$ cat config.mk
export PLATFORM = asap7
export DESIGN_NAME = timer_share_arbiter
export DESIGN_NICKNAME = d
export VERILOG_FILES = /design/src/rtl/timer_share_arbiter_pkg.sv /design/src/rtl/timer_share_arbiter_sec_countdown.sv /design/src/rtl/timer_share_arbiter.sv
export SDC_FILE = /design/constraint.sdc
export NUM_CORES = 1
export LEC_CHECK = 0
export ABC_CLOCK_PERIOD_IN_PS = 330
export BUFFER_PORTS_ARGS = -buffer_cell BUFx2_ASAP7_75t_R
export CORE_MARGIN = 2.5
export CORE_UTILIZATION = 30
export CORNER = BC
export DETAILED_ROUTE_END_ITERATION = 8
export HOLD_SLACK_MARGIN = 12.0
export PLACE_DENSITY = 0.55
export SLEW_MARGIN = 20
export SYNTH_ARGS = -nofsm -noshare
export SYNTH_HDL_FRONTEND = slang
export SYNTH_SLANG_ARGS = --single-unit
$ cat constraint.sdc
# times in ps, capacitances in fF
create_clock -name clk -period 330 [get_ports clk]
set_input_delay 16.5 -clock clk [delete_from_list [all_inputs] [get_ports clk]]
set_output_delay 16.5 -clock clk [all_outputs]
set_load 1 [all_outputs]
$ cat src/rtl/timer_share_arbiter_pkg.sv
`default_nettype none
// ============================================================================
// timer_share_arbiter_pkg: shared state encodings and timer defaults. rev 1.0
// ============================================================================
package timer_share_arbiter_pkg;

  typedef enum logic [1:0] {
    ST_IDLE = 2'd0,
    ST_RUN  = 2'd1,
    ST_DONE = 2'd2
  } arb_state_e;

  localparam int DEFAULT_TICKS_PER_SEC = 50_000_000;
  localparam int DEFAULT_SECONDS       = 3;

  // Counter width for values 0..n-1, never narrower than one bit.
  function automatic int cnt_width(input int n);
    return (n < 2) ? 1 : $clog2(n);
  endfunction

endpackage
`default_nettype wire

$ cat src/rtl/timer_share_arbiter_sec_countdown.sv
`default_nettype none
// ============================================================================
// timer_share_arbiter_sec_countdown: tick prescaler and whole-second countdown. rev 1.0
// ============================================================================
module timer_share_arbiter_sec_countdown
  import timer_share_arbiter_pkg::*;
#(
  parameter int TICKS_PER_SEC = DEFAULT_TICKS_PER_SEC,
  parameter int SECONDS       = DEFAULT_SECONDS
) (
  input  logic       clk,
  input  logic       rst,
  input  logic       load_i,
  input  logic       run_i,
  output logic [3:0] remaining_sec_o,
  output logic       expire_o
);

  localparam int            TW        = cnt_width(TICKS_PER_SEC);
  localparam logic [TW-1:0] TICK_LAST = TW'(TICKS_PER_SEC - 1);
  localparam logic [3:0]    SEC_INIT  = 4'(SECONDS);

  logic [TW-1:0] tick_q, tick_d;
  logic [3:0]    sec_q, sec_d;
  logic          tick_wrap;

  assign tick_wrap = (tick_q == TICK_LAST);

  // Neither loading nor running clears both counters, so idle reads as zero.
  always_comb begin
    tick_d = '0;
    sec_d  = '0;
    if (load_i) begin
      tick_d = '0;
      sec_d  = SEC_INIT;
    end else if (run_i) begin
      if (tick_wrap) begin
        tick_d = '0;
        sec_d  = sec_q - 4'd1;
      end else begin
        tick_d = tick_q + TW'(1);
        sec_d  = sec_q;
      end
    end
  end

  always_ff @(posedge clk or posedge rst) begin
    if (rst) begin
      tick_q <= '0;
      sec_q  <= '0;
    end else begin
      tick_q <= tick_d;
      sec_q  <= sec_d;
    end
  end

  assign remaining_sec_o = sec_q;
  // Last tick of the last second; the owner gates this with its run state.
  assign expire_o        = tick_wrap && (sec_q == 4'd1);

endmodule
`default_nettype wire

$ cat src/rtl/timer_share_arbiter.sv
`default_nettype none
// ============================================================================
// timer_share_arbiter: round-robin sharing of one seconds countdown. rev 1.0
// ============================================================================
module timer_share_arbiter
  import timer_share_arbiter_pkg::*;
#(
  parameter int NUM_REQ       = 3,
  parameter int TICKS_PER_SEC = DEFAULT_TICKS_PER_SEC,
  parameter int SECONDS       = DEFAULT_SECONDS
) (
  input  logic               clk,
  input  logic               rst,
  input  logic [NUM_REQ-1:0] req,
  output logic [NUM_REQ-1:0] grant,
  output logic [NUM_REQ-1:0] timeout,
  output logic               busy,
  output logic [3:0]         remaining_sec
);

  localparam int          PW     = cnt_width(NUM_REQ);
  localparam logic [PW:0] CAND_N = (PW + 1)'(NUM_REQ);

  arb_state_e         state_q, state_d;
  logic [PW-1:0]      owner_q, owner_d;
  logic [PW-1:0]      rr_q, rr_d;
  logic [NUM_REQ-1:0] armed_q, armed_d;

  logic [NUM_REQ-1:0] elig;
  logic [PW:0]        cand;
  logic               pick_valid;
  logic [PW-1:0]      pick_idx;
  logic [PW-1:0]      owner_next;
  logic               owner_req;
  logic               cd_load;
  logic               cd_run;
  logic               cd_expire;

  assign elig       = req & armed_q;
  assign owner_req  = req[owner_q];
  assign owner_next = (owner_q == PW'(NUM_REQ - 1)) ? '0 : owner_q + PW'(1);

  // Scan from the farthest offset back to rr_q so the nearest eligible index wins.
  always_comb begin
    pick_valid = 1'b0;
    pick_idx   = '0;
    cand       = '0;
    for (int k = NUM_REQ - 1; k >= 0; k--) begin
      cand = {1'b0, rr_q} + (PW + 1)'(k);
      if (cand >= CAND_N) begin
        cand = cand - CAND_N;
      end
      if (elig[cand[PW-1:0]]) begin
        pick_valid = 1'b1;
        pick_idx   = cand[PW-1:0];
      end
    end
  end

  always_comb begin
    state_d = state_q;
    owner_d = owner_q;
    rr_d    = rr_q;
    armed_d = armed_q | ~req;
    cd_load = 1'b0;
    cd_run  = 1'b0;
    unique case (state_q)
      ST_IDLE: begin
        if (pick_valid) begin
          owner_d = pick_idx;
          cd_load = 1'b1;
          state_d = ST_RUN;
        end
      end
      ST_RUN: begin
        // A dropped owner request aborts even on the expiry cycle.
        if (!owner_req) begin
          state_d = ST_IDLE;
          rr_d    = owner_next;
        end else begin
          cd_run = 1'b1;
          if (cd_expire) begin
            state_d          = ST_DONE;
            rr_d             = owner_next;
            armed_d[owner_q] = 1'b0;
          end
        end
      end
      ST_DONE: begin
        state_d = ST_IDLE;
      end
      default: begin
        state_d = ST_IDLE;
      end
    endcase
  end

  always_ff @(posedge clk or posedge rst) begin
    if (rst) begin
      state_q <= ST_IDLE;
      owner_q <= '0;
      rr_q    <= '0;
      armed_q <= '1;
    end else begin
      state_q <= state_d;
      owner_q <= owner_d;
      rr_q    <= rr_d;
      armed_q <= armed_d;
    end
  end

  timer_share_arbiter_sec_countdown #(
    .TICKS_PER_SEC (TICKS_PER_SEC),
    .SECONDS       (SECONDS)
  ) u_sec_countdown (
    .clk             (clk),
    .rst             (rst),
    .load_i          (cd_load),
    .run_i           (cd_run),
    .remaining_sec_o (remaining_sec),
    .expire_o        (cd_expire)
  );

  assign busy = (state_q != ST_IDLE);

  for (genvar gi = 0; gi < NUM_REQ; gi++) begin : g_out
    assign grant[gi]   = (state_q != ST_IDLE) && (owner_q == PW'(gi));
    assign timeout[gi] = (state_q == ST_DONE) && (owner_q == PW'(gi));
  end

endmodule
`default_nettype wire

After elaboration in Yosys (flattened, before gate mapping) --
Index checks and enable logic that the tools add are counted.
Word-level totals: flip-flop bits (word level) 39, bits in latches 0, bits in writable memories 0, ROM bits 0, bits of input ports 5, output and inout bits 11, logic and storage cells 90, memories 0
Operators by class: add/subtract/negate cells 8, $mul 0, divide/modulo/power cells 0, order comparisons 8, equal/unequal tests 10, shift operators 0, muxes and demuxes 39, bitwise gates (word level) 5, reduce and logical (&&, ||, !) cells 14
Operators with widths (number):
- $mux 26 | 3
- $add 26x1->26 const B | 1
- $eq 26x26->1 const B | 1
- $mux 2 | 12
- $lt 2x3->1 const B | 4
- $mux 1 | 12
- $mux 4 | 3
- $mux 3 | 3
- $bmux 1 s2 | 4
- $logic_and 1x1->1 | 8
- $and 3x3->3 | 2
- $ge 3x2->1 const B | 2
- $not 3->3 | 2
- $reduce_and 2->1 | 3
- $sub 2x2->2 const B | 3
- $eq 2x1->1 const B | 2
- $eq 2x2->1 const B | 2
- $eq 4x1->1 const B | 1
- $logic_not 2->1 | 2
- $pmux 2 s2 | 1
- $sub 4x1->4 const B | 1
- $add 2x1->3 const B | 1
- $add 2x2->3 const B | 1
- $ne 3x2->1 const B | 1
- 9 further kinds | 9

Logic depth before layout (Yosys ltp) --
Gate-level depths: netlist of the first run.
depth after elaboration 11, mapped depth 8, mapped depth without buffers 5

By module --
From an unflattened synthesis of the first run, not the netlist that was laid out.
Unflattened totals: cells, all modules 225, area, all modules 32.120 um^2
Modules (own cells, without submodules):
- timer_share_arbiter_sec_countdown | times used 1, cells each 164, area each 23.824 um^2, sequential area each 11.372 um^2
- timer_share_arbiter | times used 1, cells each 61, area each 8.296 um^2, sequential area each 3.412 um^2

Least setup slack after synthesis of the first run --
OpenSTA, ideal clock, no wires.
path type register -> register, start point register u_sec_countdown.tick_q[0], end point register u_sec_countdown.tick_q[17], library setup time 14.5 ps, arrival time 217.1 ps, required time 315.5 ps, path slack 98.4 ps, stages on the path, launching flop included 9, buffers on the path 3, period minus slack after synthesis 231.6 ps, cell sequence DFFASRHQNx1 OR5x1 BUFx3 OR3x1 BUFx2 OR2x2 BUFx2 XOR2x2 AND2x4
Between the ends: word-level cells in the longest chain between the ends 4, elaborated cells between the ends (all ways) 5, classes of those cells add/sub: 1; eq/ne: 1; mux: 3
Ends and longest elaborated chain:
- from (decl) | line timer_share_arbiter_sec_countdown.sv:23 | logic [TW-1:0] tick_q, tick_d;
- from (signal assigned) | line timer_share_arbiter_sec_countdown.sv:52 | tick_q <= tick_d;
- $add 26x1->26 / $eq 26x26->1 (equally long branches) | line timer_share_arbiter_sec_countdown.sv:41, timer_share_arbiter_sec_countdown.sv:27
- $mux 26 * | line timer_share_arbiter_sec_countdown.sv:37 | if (tick_wrap) begin
- $mux 26 * | line timer_share_arbiter_sec_countdown.sv:36 | end else if (run_i) begin
- $mux 26 * | line timer_share_arbiter_sec_countdown.sv:33 | if (load_i) begin
- via u_sec_countdown.tick_d[17] | line timer_share_arbiter_sec_countdown.sv:23
The timed path passes the listed nets; every way through them passes the cells marked *. A chain may end at the register's enable or synchronous reset.

Worst setup path in the final report of the first run --
start point register u_sec_countdown.tick_q[0], end point register u_sec_countdown.tick_q[19]
Same word-level chain as after synthesis.

==> flow_summary.json, run 1 <==
{
  "outcome": "finished clean",
  "reg2reg_slack_ps": 84,
  "ctsResizeCount": 0,
  "drv_cap": 0,
  "grt_max_degree": 26,
  "gp_congestion": 0.545,
  "nets": 275,
  "syn_area_sq_um": 31.5,
  "finalWorstPathRequiredPeriod_ps": 246,
  "place_hpwl_um": 428,
  "yosys.area.top_type": "DFFASRHQNx1",
  "port_buffers": 15,
  "path_cells": "OR5x1, OR3x1, OR4x1, XOR2x2, AND2x4",
  "r2r_end": "u_sec_countdown.tick_q[19]",
  "ys_top_cells_by_count": "39 x DFFASRHQNx1, 22 x INVx1, 19 x AND3x1, 19 x NAND2x1, 12 x OR3x1",
  "initial_utilization_pct": 31.0,
  "hold_class": "in2async",
  "ys_types": 35,
  "cts_tree": "done",
  "wire_per_inst_um": 1.66,
  "slew_headroom_pct": 47.2,
  "rows": 37,
  "cts_made_buffers": 5,
  "end_kind": "register",
  "worstSetupPathType": "reg2reg",
  "fill_cells": 517,
  "arrival_ps": 272,
  "die_area_sq_um": 232,
  "setup-violations-final": 0,
  "seq_area_frac_synth_pct": 47.0,
  "drv_slew": 0,
  "async_flop_share_pct": 100,
  "synth_warnings": 1,
  "setup_tns_ps": 0,
  "diodes": 0,
  "clock-root-buffer": "BUFx2",
  "reg2reg_depth": 5,
  "vias_per_cell": 6.24,
  "insertion_delay_ps": 39,
  "vdd_drop_max_v": 0.00310,
  "clockBufferDepth": 2,
  "num_vias": 2153,
  "cts.htree.levels": 2,
  "max_freq_mhz": 4070,
  "start_kind": "register",
  "cpMaxStageDelayCell": "DFFASRHQNx1",
  "design_area_sq_um": 37.1,
  "syn_to_final_growth_pct": 17.7,
  "gr-usage-m3_pct": 5.55,
  "rr_startpoint": "u_sec_countdown.tick_q[0]",
  "yosysMostFrequentCell": "DFFASRHQNx1",
  "drt_iter0_markers": 46,
  "syn-instance-count": 210,
  "syn_avg_cell_area_sq_um": 0.150,
  "grt_pass1_wl_um": 933,
  "grt_overflow_total": 0,
  "grt_pass1_vias": 1853,
  "die_x_um": 15.2,
  "cpPeakStageDelay_ps": 57,
  "rsz0062_at_grt": "false",
  "synth_flop_cell": "DFFASRHQNx1",
  "p_per_area_nw_per_um2": 13300,
  "post-route-period-util_pct": 74.5,
  "synth_top_area_share_pct": 47.0,
  "use_m4_pct": 0.784,
  "busiest_layer": "M2",
  "hold_viol": 0,
  "ys_top_cells_by_area": "DFFASRHQNx1 47%, AND3x1 5.3%, NAND2x1 5.3%, XOR2x2 3.6%, OAI21x1 3.3%",
  "grt_use_m2_pct": 7.52,
  "tightestPinTransition_ps": 169,
  "leakage_nw": 16.6,
  "path_clk_slew_ps": 26,
  "first_pass_iters": 5,
  "final_core_util_pct": 36.5,
  "required_ps": 356,
  "ant_nets": 0,
  "ys_ff_latch": 39,
  "finClkSkew_ps": 3.92,
  "cp_max_fo": 9,
  "grt_usage_pct": 3.05,
  "cts_num_sinks": 39,
  "io_pins": 16,
  "crit_start": "u_sec_countdown.tick_q[0]",
  "placed_area_sq_um": 35.9,
  "core_sq_um": 101,
  "dieHeight_um": 15.2,
  "drive_gt1_share_pct": 28.4,
  "routed_wl_um": 572,
  "drcViolationCount": 0
}
cell families after synthesis:
family                    after synthesis  share of synthesized area, %
and+or+nand+nor                        99                          30.3
xor gates and xnor gates                9                          4.59
other                                   1                         0.139
DFF                                    39                          47.0
buffers and inverters                  29                          4.96
AOI/OAI and AO/OA                      33                          13.1
worst max-delay path by stage:
stage	depth (start not counted)	slack, ps	to
after floorplan	8	98	u_sec_countdown.tick_q[17]
after global placement	5	93	u_sec_countdown.tick_q[20]
after detailed placement	5	91	u_sec_countdown.tick_q[20]
after CTS	5	87	u_sec_countdown.tick_q[20]
after global routing	5	79	u_sec_countdown.tick_q[20]
final	5	84	u_sec_countdown.tick_q[19]
area by class of cell:
cell class              instances  area [sq um]  area share (%)
tie cells                      39          1.71            4.60
clock buffers                   8         0.744            2.01
inverters                      22         0.962            2.60
multi-input cells             141          15.1            40.7
flip-flops and latches         39          14.8            39.9
well taps                      74          2.16            5.82
repair buffers                 22          1.62            4.37
state kept, by name, summed over array words and instances, names as in the netlist:
name / flops
u_sec_countdown.remaining_sec_o: 4
owner_q: 2
u_sec_countdown.tick_q: 26
armed_q: 3
state_q: 2
rr_q: 2
worst max-delay path: cells and delay by family, from the launching register on:
family                    cells  cell delay [ps]
and+or+nand+nor               4              146
DFF                           1               57
xor gates and xnor gates      1               28
layout by cell type, fill, tap and decap left out, types with 2 or more instances in the layout:
cell type / instances
OA22x2: 4
OR2x2: 8
AND2x2: 7
XNOR2x2: 2
TIEHIx1: 39
DFFASRHQNx1: 39
NAND2x1: 19
AOI21x1: 3
AND4x1: 3
OR3x1: 12
OR5x1: 6
AO21x1: 6
OAI21x1: 9
AOI211x1: 2
XOR2x2: 7
INVx1: 22
AND3x1: 19
AO32x1: 2
OA211x2: 2
OR4x1: 8
AND2x4: 5
AND3x2: 6
BUFx2: 28
NOR2x1: 2
stage by stage:
| stage | std cells | total power [mW] | worst slack, ps | hold slack [ps] |
|---|---|---|---|---|
| 2_1_floorplan | 248 | 0.362 | 98.4 | 21.9 |
| 3_3_place_gp | 331 | 0.392 | 92.7 | 38.2 |
| 3_5_place_dp | 331 | 0.392 | 90.8 | 37.8 |
| 4_1_cts | 345 | 0.498 | 86.5 | 15.0 |
| 5_1_grt | 345 | 0.515 | 79.2 | 15.7 |
| 6_report | 345 | 0.493 | 84.3 | 15.2 |
layer usage:
| metal | vias to the layer above | wire, um |
|---|---|---|
| M3 | 89 | 267 |
| M7 | - | 0 |
| M4 | 14 | 27 |
| M1 | 815 | - |
| M6 | 0 | 0 |
| M5 | 0 | 16 |
| M2 | 1235 | 262 |
where the power goes:
part           internal, mW  switching, mW
registers             0.144         0.0267
logic                0.0902          0.126
clock network        0.0486         0.0572
total                 0.283          0.210
repair_timing:
item,CTS,global route
hold buffers,6,0
setup buffers,0,0
endpoints found under the hold margin,7,0
setup endpoints to repair,0,0
Note: power is estimated with default switching activity, not from simulation.
==> inputs of run 2 (changes only) <==
ABC_CLOCK_PERIOD_IN_PS = 220   (was 330)
PLACE_DENSITY = 0.57   (was 0.55)
clock period = 220 ps   (was 330 ps; I/O delays follow)
==> flow_summary.json, run 2 (synthesis gave the netlist of run 1 again) <==
{
  "outcome": "finished clean",
  "post-route-period-util_pct": 99.6,
  "rsz0062_at_grt": "true",
  "cts_tree": "done",
  "drt_iter0_markers": 68,
  "p_comb_share_pct": 49.3,
  "grt_usage_pct": 3.28,
  "vias_per_cell": 5.87,
  "grt_pass1_vias": 2059,
  "routed_wl_um": 591,
  "pwr-share-clk_pct": 20.1,
  "power.switching_mw": 0.329,
  "num_vias": 2207,
  "final_cell_mix": "39 x DFFASRHQNx1, 39 x TIEHIx1, 30 x BUFx2",
  "ant_nets": 0,
  "multi_input_area_sq_um": 15.1,
  "vdd_drop_max_v": 0.00449,
  "cts_num_sinks": 39,
  "setup-violations-final": 0,
  "cts_made_buffers": 5,
  "top_register": "u_sec_countdown.tick_q",
  "nets": 306,
  "place_hpwl_um": 463,
  "drv_slew": 0,
  "io_pins": 16,
  "die_x_um": 15.2,
  "cpPeakStageDelay_ps": 48,
  "reg2reg_depth": 5,
  "initial_utilization_pct": 31.0,
  "core_sq_um": 101,
  "path_clk_slew_ps": 26,
  "diodes": 0,
  "first_pass_iters": 2,
  "seqPwrFrac_pct": 30.6,
  "cp_max_fo": 6,
  "slew_headroom_pct": 64.4,
  "whs_ps": 15.5,
  "seqCellArea_sq_um": 14.8,
  "dieHeight_um": 15.2,
  "gp_congestion": 0.514,
  "rr_startpoint": "u_sec_countdown.tick_q[4]",
  "start_kind": "register",
  "finalWorstPathRequiredPeriod_ps": 219,
  "p_sw_share_pct": 40.4,
  "finClkSkew_ps": 4.52,
  "clockBufferDepth": 2,
  "end_kind": "register",
  "cts.htree.levels": 2,
  "worstSetupPathType": "reg2reg",
  "max_freq_mhz": 4560,
  "drive_gt1_share_pct": 36.4,
  "p_per_area_nw_per_um2": 20400,
  "drcViolationCount": 0,
  "path_delay_family": "simple AND/OR/NAND/NOR gates",
  "grt_max_degree": 18,
  "tightestPinTransition_ps": 114,
  "power_mw": 0.814,
  "path_cells": "OR5x1, OR3x2, OR5x2, OR2x2, OA22x2",
  "grt_overflow_total": 0,
  "cp_num_buf_inv": 0,
  "die_area_sq_um": 232,
  "drv_cap": 0,
  "hold_class": "in2async",
  "intPower_mw": 0.485,
  "clock-root-buffer": "BUFx2",
  "insertion_delay_ps": 40,
  "leakage_nw": 20.6,
  "fill_cells": 480,
  "cpMaxStageDelayCell": "DFFASRHQNx1",
  "r2r_end": "armed_q[2]",
  "grt_pass1_wl_um": 1010,
  "required_ps": 256,
  "port_buffers": 15,
  "syn_to_final_growth_pct": 26.8,
  "wire_per_inst_um": 1.57,
  "largest_reg_flops": 26,
  "hold_viol": 0,
  "arrival_ps": 255,
  "crit_cells": 5,
  "reg2reg_slack_ps": 0.8,
  "rows": 37
}
-- run 2: timing repair --
item | 4_1_cts | 5_1_grt
hold buffers | 9 | 0
gates resized for setup | 0 | 2
setup endpoints to repair | 0 | 18
setup buffers | 0 | 3
hold endpoints to repair | 23 | 0
-- run 2: metrics by stage --
step | TNS [ps] | std cells | instance area (sq um) | setup slack [ps] | utilization [%]
detailed placement | 0 | 356 | 38.1 | 4.76 | 37.6
global placement | 0 | 356 | 38.1 | 5.26 | 37.6
floorplan | -52.7 | 248 | 33.2 | -5.43 | -
finish | 0 | 376 | 39.9 | 0.799 | 39.4
global route | -12.1 | 376 | 39.9 | -3.33 | 39.4
CTS | 0 | 373 | 39.6 | 1.25 | 39.0
-- run 2: how the worst max path moves through the flow --
stage,from,end,slack (ps)
6_report,u_sec_countdown.tick_q[4],armed_q[2],0.8
5_1_grt,u_sec_countdown.tick_q[4],armed_q[2],-3
4_1_cts,u_sec_countdown.tick_q[3],u_sec_countdown.tick_q[11],1
3_5_place_dp,u_sec_countdown.tick_q[3],u_sec_countdown.tick_q[20],5
3_3_place_gp,u_sec_countdown.tick_q[3],armed_q[2],5
2_1_floorplan,u_sec_countdown.tick_q[0],u_sec_countdown.tick_q[17],-5
-- run 2: cell type report --
| type | count | share of cell area (%) |
|---|---|---|
| Clock buffer | 8 | 1.97 |
| Inverter | 22 | 2.41 |
| Multi-Input combinational cell | 141 | 37.9 |
| Sequential cell | 39 | 37.0 |
| Tap cell | 74 | 5.41 |
| Tie cell | 39 | 4.27 |
| Timing Repair Buffer | 53 | 11.0 |
-- run 2: worst reg2reg max path, stage by stage (launching register included) --
cell	delay, ps
DFFASRHQNx1	48
OR5x1	47
OR3x2	32
OR5x2	46
OR2x2	24
OA22x2	20
-- run 2: metal layers --
metal / up-vias / routed length, um / global-route usage [%] / share of wire [%]
M1: 877 / - / - / -
M2: 1239 / 259 / 7.66 / 44
M3: 77 / 281 / 6.21 / 48
M4: 14 / 35 / 1.06 / 5.9
M5: 0 / 15 / 1.06 / 2.5
M6: 0 / 0 / 0 / 0
M7: - / 0 / 0 / 0
-- run 2: power groups by stage --
stage	combinational [mW]	sequential [mW]	clock (mW)
2_1_floorplan	0.292	0.251	0
3_3_place_gp	0.386	0.255	0
3_5_place_dp	0.385	0.255	0
4_1_cts	0.393	0.249	0.167
5_1_grt	0.425	0.252	0.175
6_report	0.401	0.249	0.163
==> inputs of run 3 (changes only) <==
REMOVE_ABC_BUFFERS = 1   (was default)
==> flow_summary.json, run 3 (synthesis gave the netlist of run 1 again) <==
{
  "top_register": "u_sec_countdown.tick_q",
  "drv_cap": 0,
  "syn_to_final_growth_pct": 26.5,
  "nets": 305,
  "num_vias": 2252,
  "whs_ps": 15.2,
  "drt_iter0_markers": 40,
  "hold_path_depth": 4,
  "cpPeakStageDelay_ps": 47,
  "max_freq_mhz": 4500,
  "cts_made_buffers": 5,
  "leakage_nw": 20.7,
  "hold_viol": 0,
  "cts_tree": "done",
  "drv_slew": 0,
  "reg2reg_depth": 5,
  "start_kind": "register",
  "diodes": 0,
  "vdd_drop_max_v": 0.00387,
  "cts_num_sinks": 39,
  "io_pins": 16,
  "routed_wl_um": 606,
  "grt_max_degree": 19,
  "drive_gt1_share_pct": 35.7,
  "die_area_sq_um": 232,
  "initial_utilization_pct": 31.0,
  "grt_overflow_total": 0,
  "path_clk_slew_ps": 26,
  "core_sq_um": 101,
  "finalWorstPathRequiredPeriod_ps": 222,
  "first_pass_iters": 2,
  "rows": 37,
  "finClkSkew_ps": 4.95,
  "rsz0062_at_grt": "true",
  "port_buffers": 15,
  "vias_per_cell": 6.02,
  "p_per_area_nw_per_um2": 20300,
  "outcome": "complete, but fails checks",
  "largest_reg_flops": 26,
  "cts.htree.levels": 2,
  "violations": "setup timing",
  "path_cells": "OR5x1, OR3x2, OR5x2, OR2x2, OA22x2",
  "grt_usage_pct": 3.28,
  "dieHeight_um": 15.2,
  "final_core_util_pct": 39.3,
  "tightestPinTransition_ps": 120,
  "place_hpwl_um": 470,
  "required_ps": 255,
  "cpMaxStageDelayCell": "DFFASRHQNx1",
  "slew_headroom_pct": 62.5,
  "insertion_delay_ps": 39,
  "gp_congestion": 0.544,
  "worstSetupPathType": "reg2reg",
  "worst_slack_ps": -2.18,
  "die_x_um": 15.2,
  "wire_per_inst_um": 1.62,
  "hold_class": "in2reg",
  "setup-violations-final": 3,
  "ant_nets": 0,
  "post-route-period-util_pct": 101,
  "clock-root-buffer": "BUFx2",
  "arrival_ps": 257,
  "grt_pass1_vias": 2059,
  "clockBufferDepth": 2,
  "grt_pass1_wl_um": 994,
  "cp_max_fo": 6,
  "end_kind": "register",
  "final_cell_mix": "39 x DFFASRHQNx1, 39 x TIEHIx1, 28 x BUFx2",
  "reg2reg_slack_ps": -2,
  "drcViolationCount": 0,
  "fill_cells": 511
}
run 3: cell types whose count changed in the layout (fill, tap and decap cells not counted), sizes merged:
cell  before  now
BUF       61   59
run 3: cell type report:
cell class	instances	area (sq um)	area share [%]
multi-input combinational	141	15.1	37.9
sequential	39	14.8	37.1
timing repair buffer	52	4.33	10.9
tap	74	2.16	5.42
tie	39	1.71	4.28
inverter	22	0.962	2.42
clock buffer	7	0.773	1.94
run 3: routing by layer:
layer  up-vias  track usage (%)  wire length, um
M7           -                0                0
M6           0                0                0
M1         874                -                -
M5           0             1.09               15
M3          85             6.57              307
M4          16            0.801               30
M2        1277             7.46              253
run 3: repair_timing:
item / CTS / global route
hold buffers: 8 / 0
setup buffers: 2 / 2
hold endpoints to repair: 21 / 0
endpoints found under the setup margin: 3 / 17
gates resized for setup: 0 / 2
pin swaps: 1 / 5
run 3: path summary, 6_finish.rpt:
kind | from | end
max | u_sec_countdown.tick_q[4] | armed_q[1]
max in group asynchronous | rst | u_sec_countdown.remaining_sec_o[1]
min | req[2] | owner_q[1]
max reg2reg | u_sec_countdown.tick_q[4] | armed_q[1]
min reg2reg | u_sec_countdown.remaining_sec_o[1] | u_sec_countdown.remaining_sec_o[1]
min in group asynchronous | rst | u_sec_countdown.tick_q[9]
run 3: report_power, final:
part / leakage, nW / switching, mW / internal [mW]
combinational: 16.0 / 0.213 / 0.181
sequential: 4.08 / 0.0307 / 0.216
clock: 0.598 / 0.0865 / 0.0818
total: 20.7 / 0.330 / 0.479
run 3: through the flow:
step           setup WS [ps]  std cells  setup TNS, ps  area, sq um  power (mW)
2_1_floorplan          -7.99        241          -33.2         32.5       0.524
3_3_place_gp            3.84        355              0         38.0       0.644
3_5_place_dp            2.42        355              0         38.0       0.645
4_1_cts                0.230        372              0         39.6       0.815
5_1_grt                -4.27        374          -18.5         39.8       0.843
6_report               -2.18        374          -5.95         39.8       0.809
run 3: critical path, delay by kind of cell, from the launching register on:
| kind | cells | cell delay, ps |
|---|---|---|
| DFF | 1 | 47 |
| AOI/OAI and AO/OA | 1 | 20 |
| and+or+nand+nor | 4 | 149 |
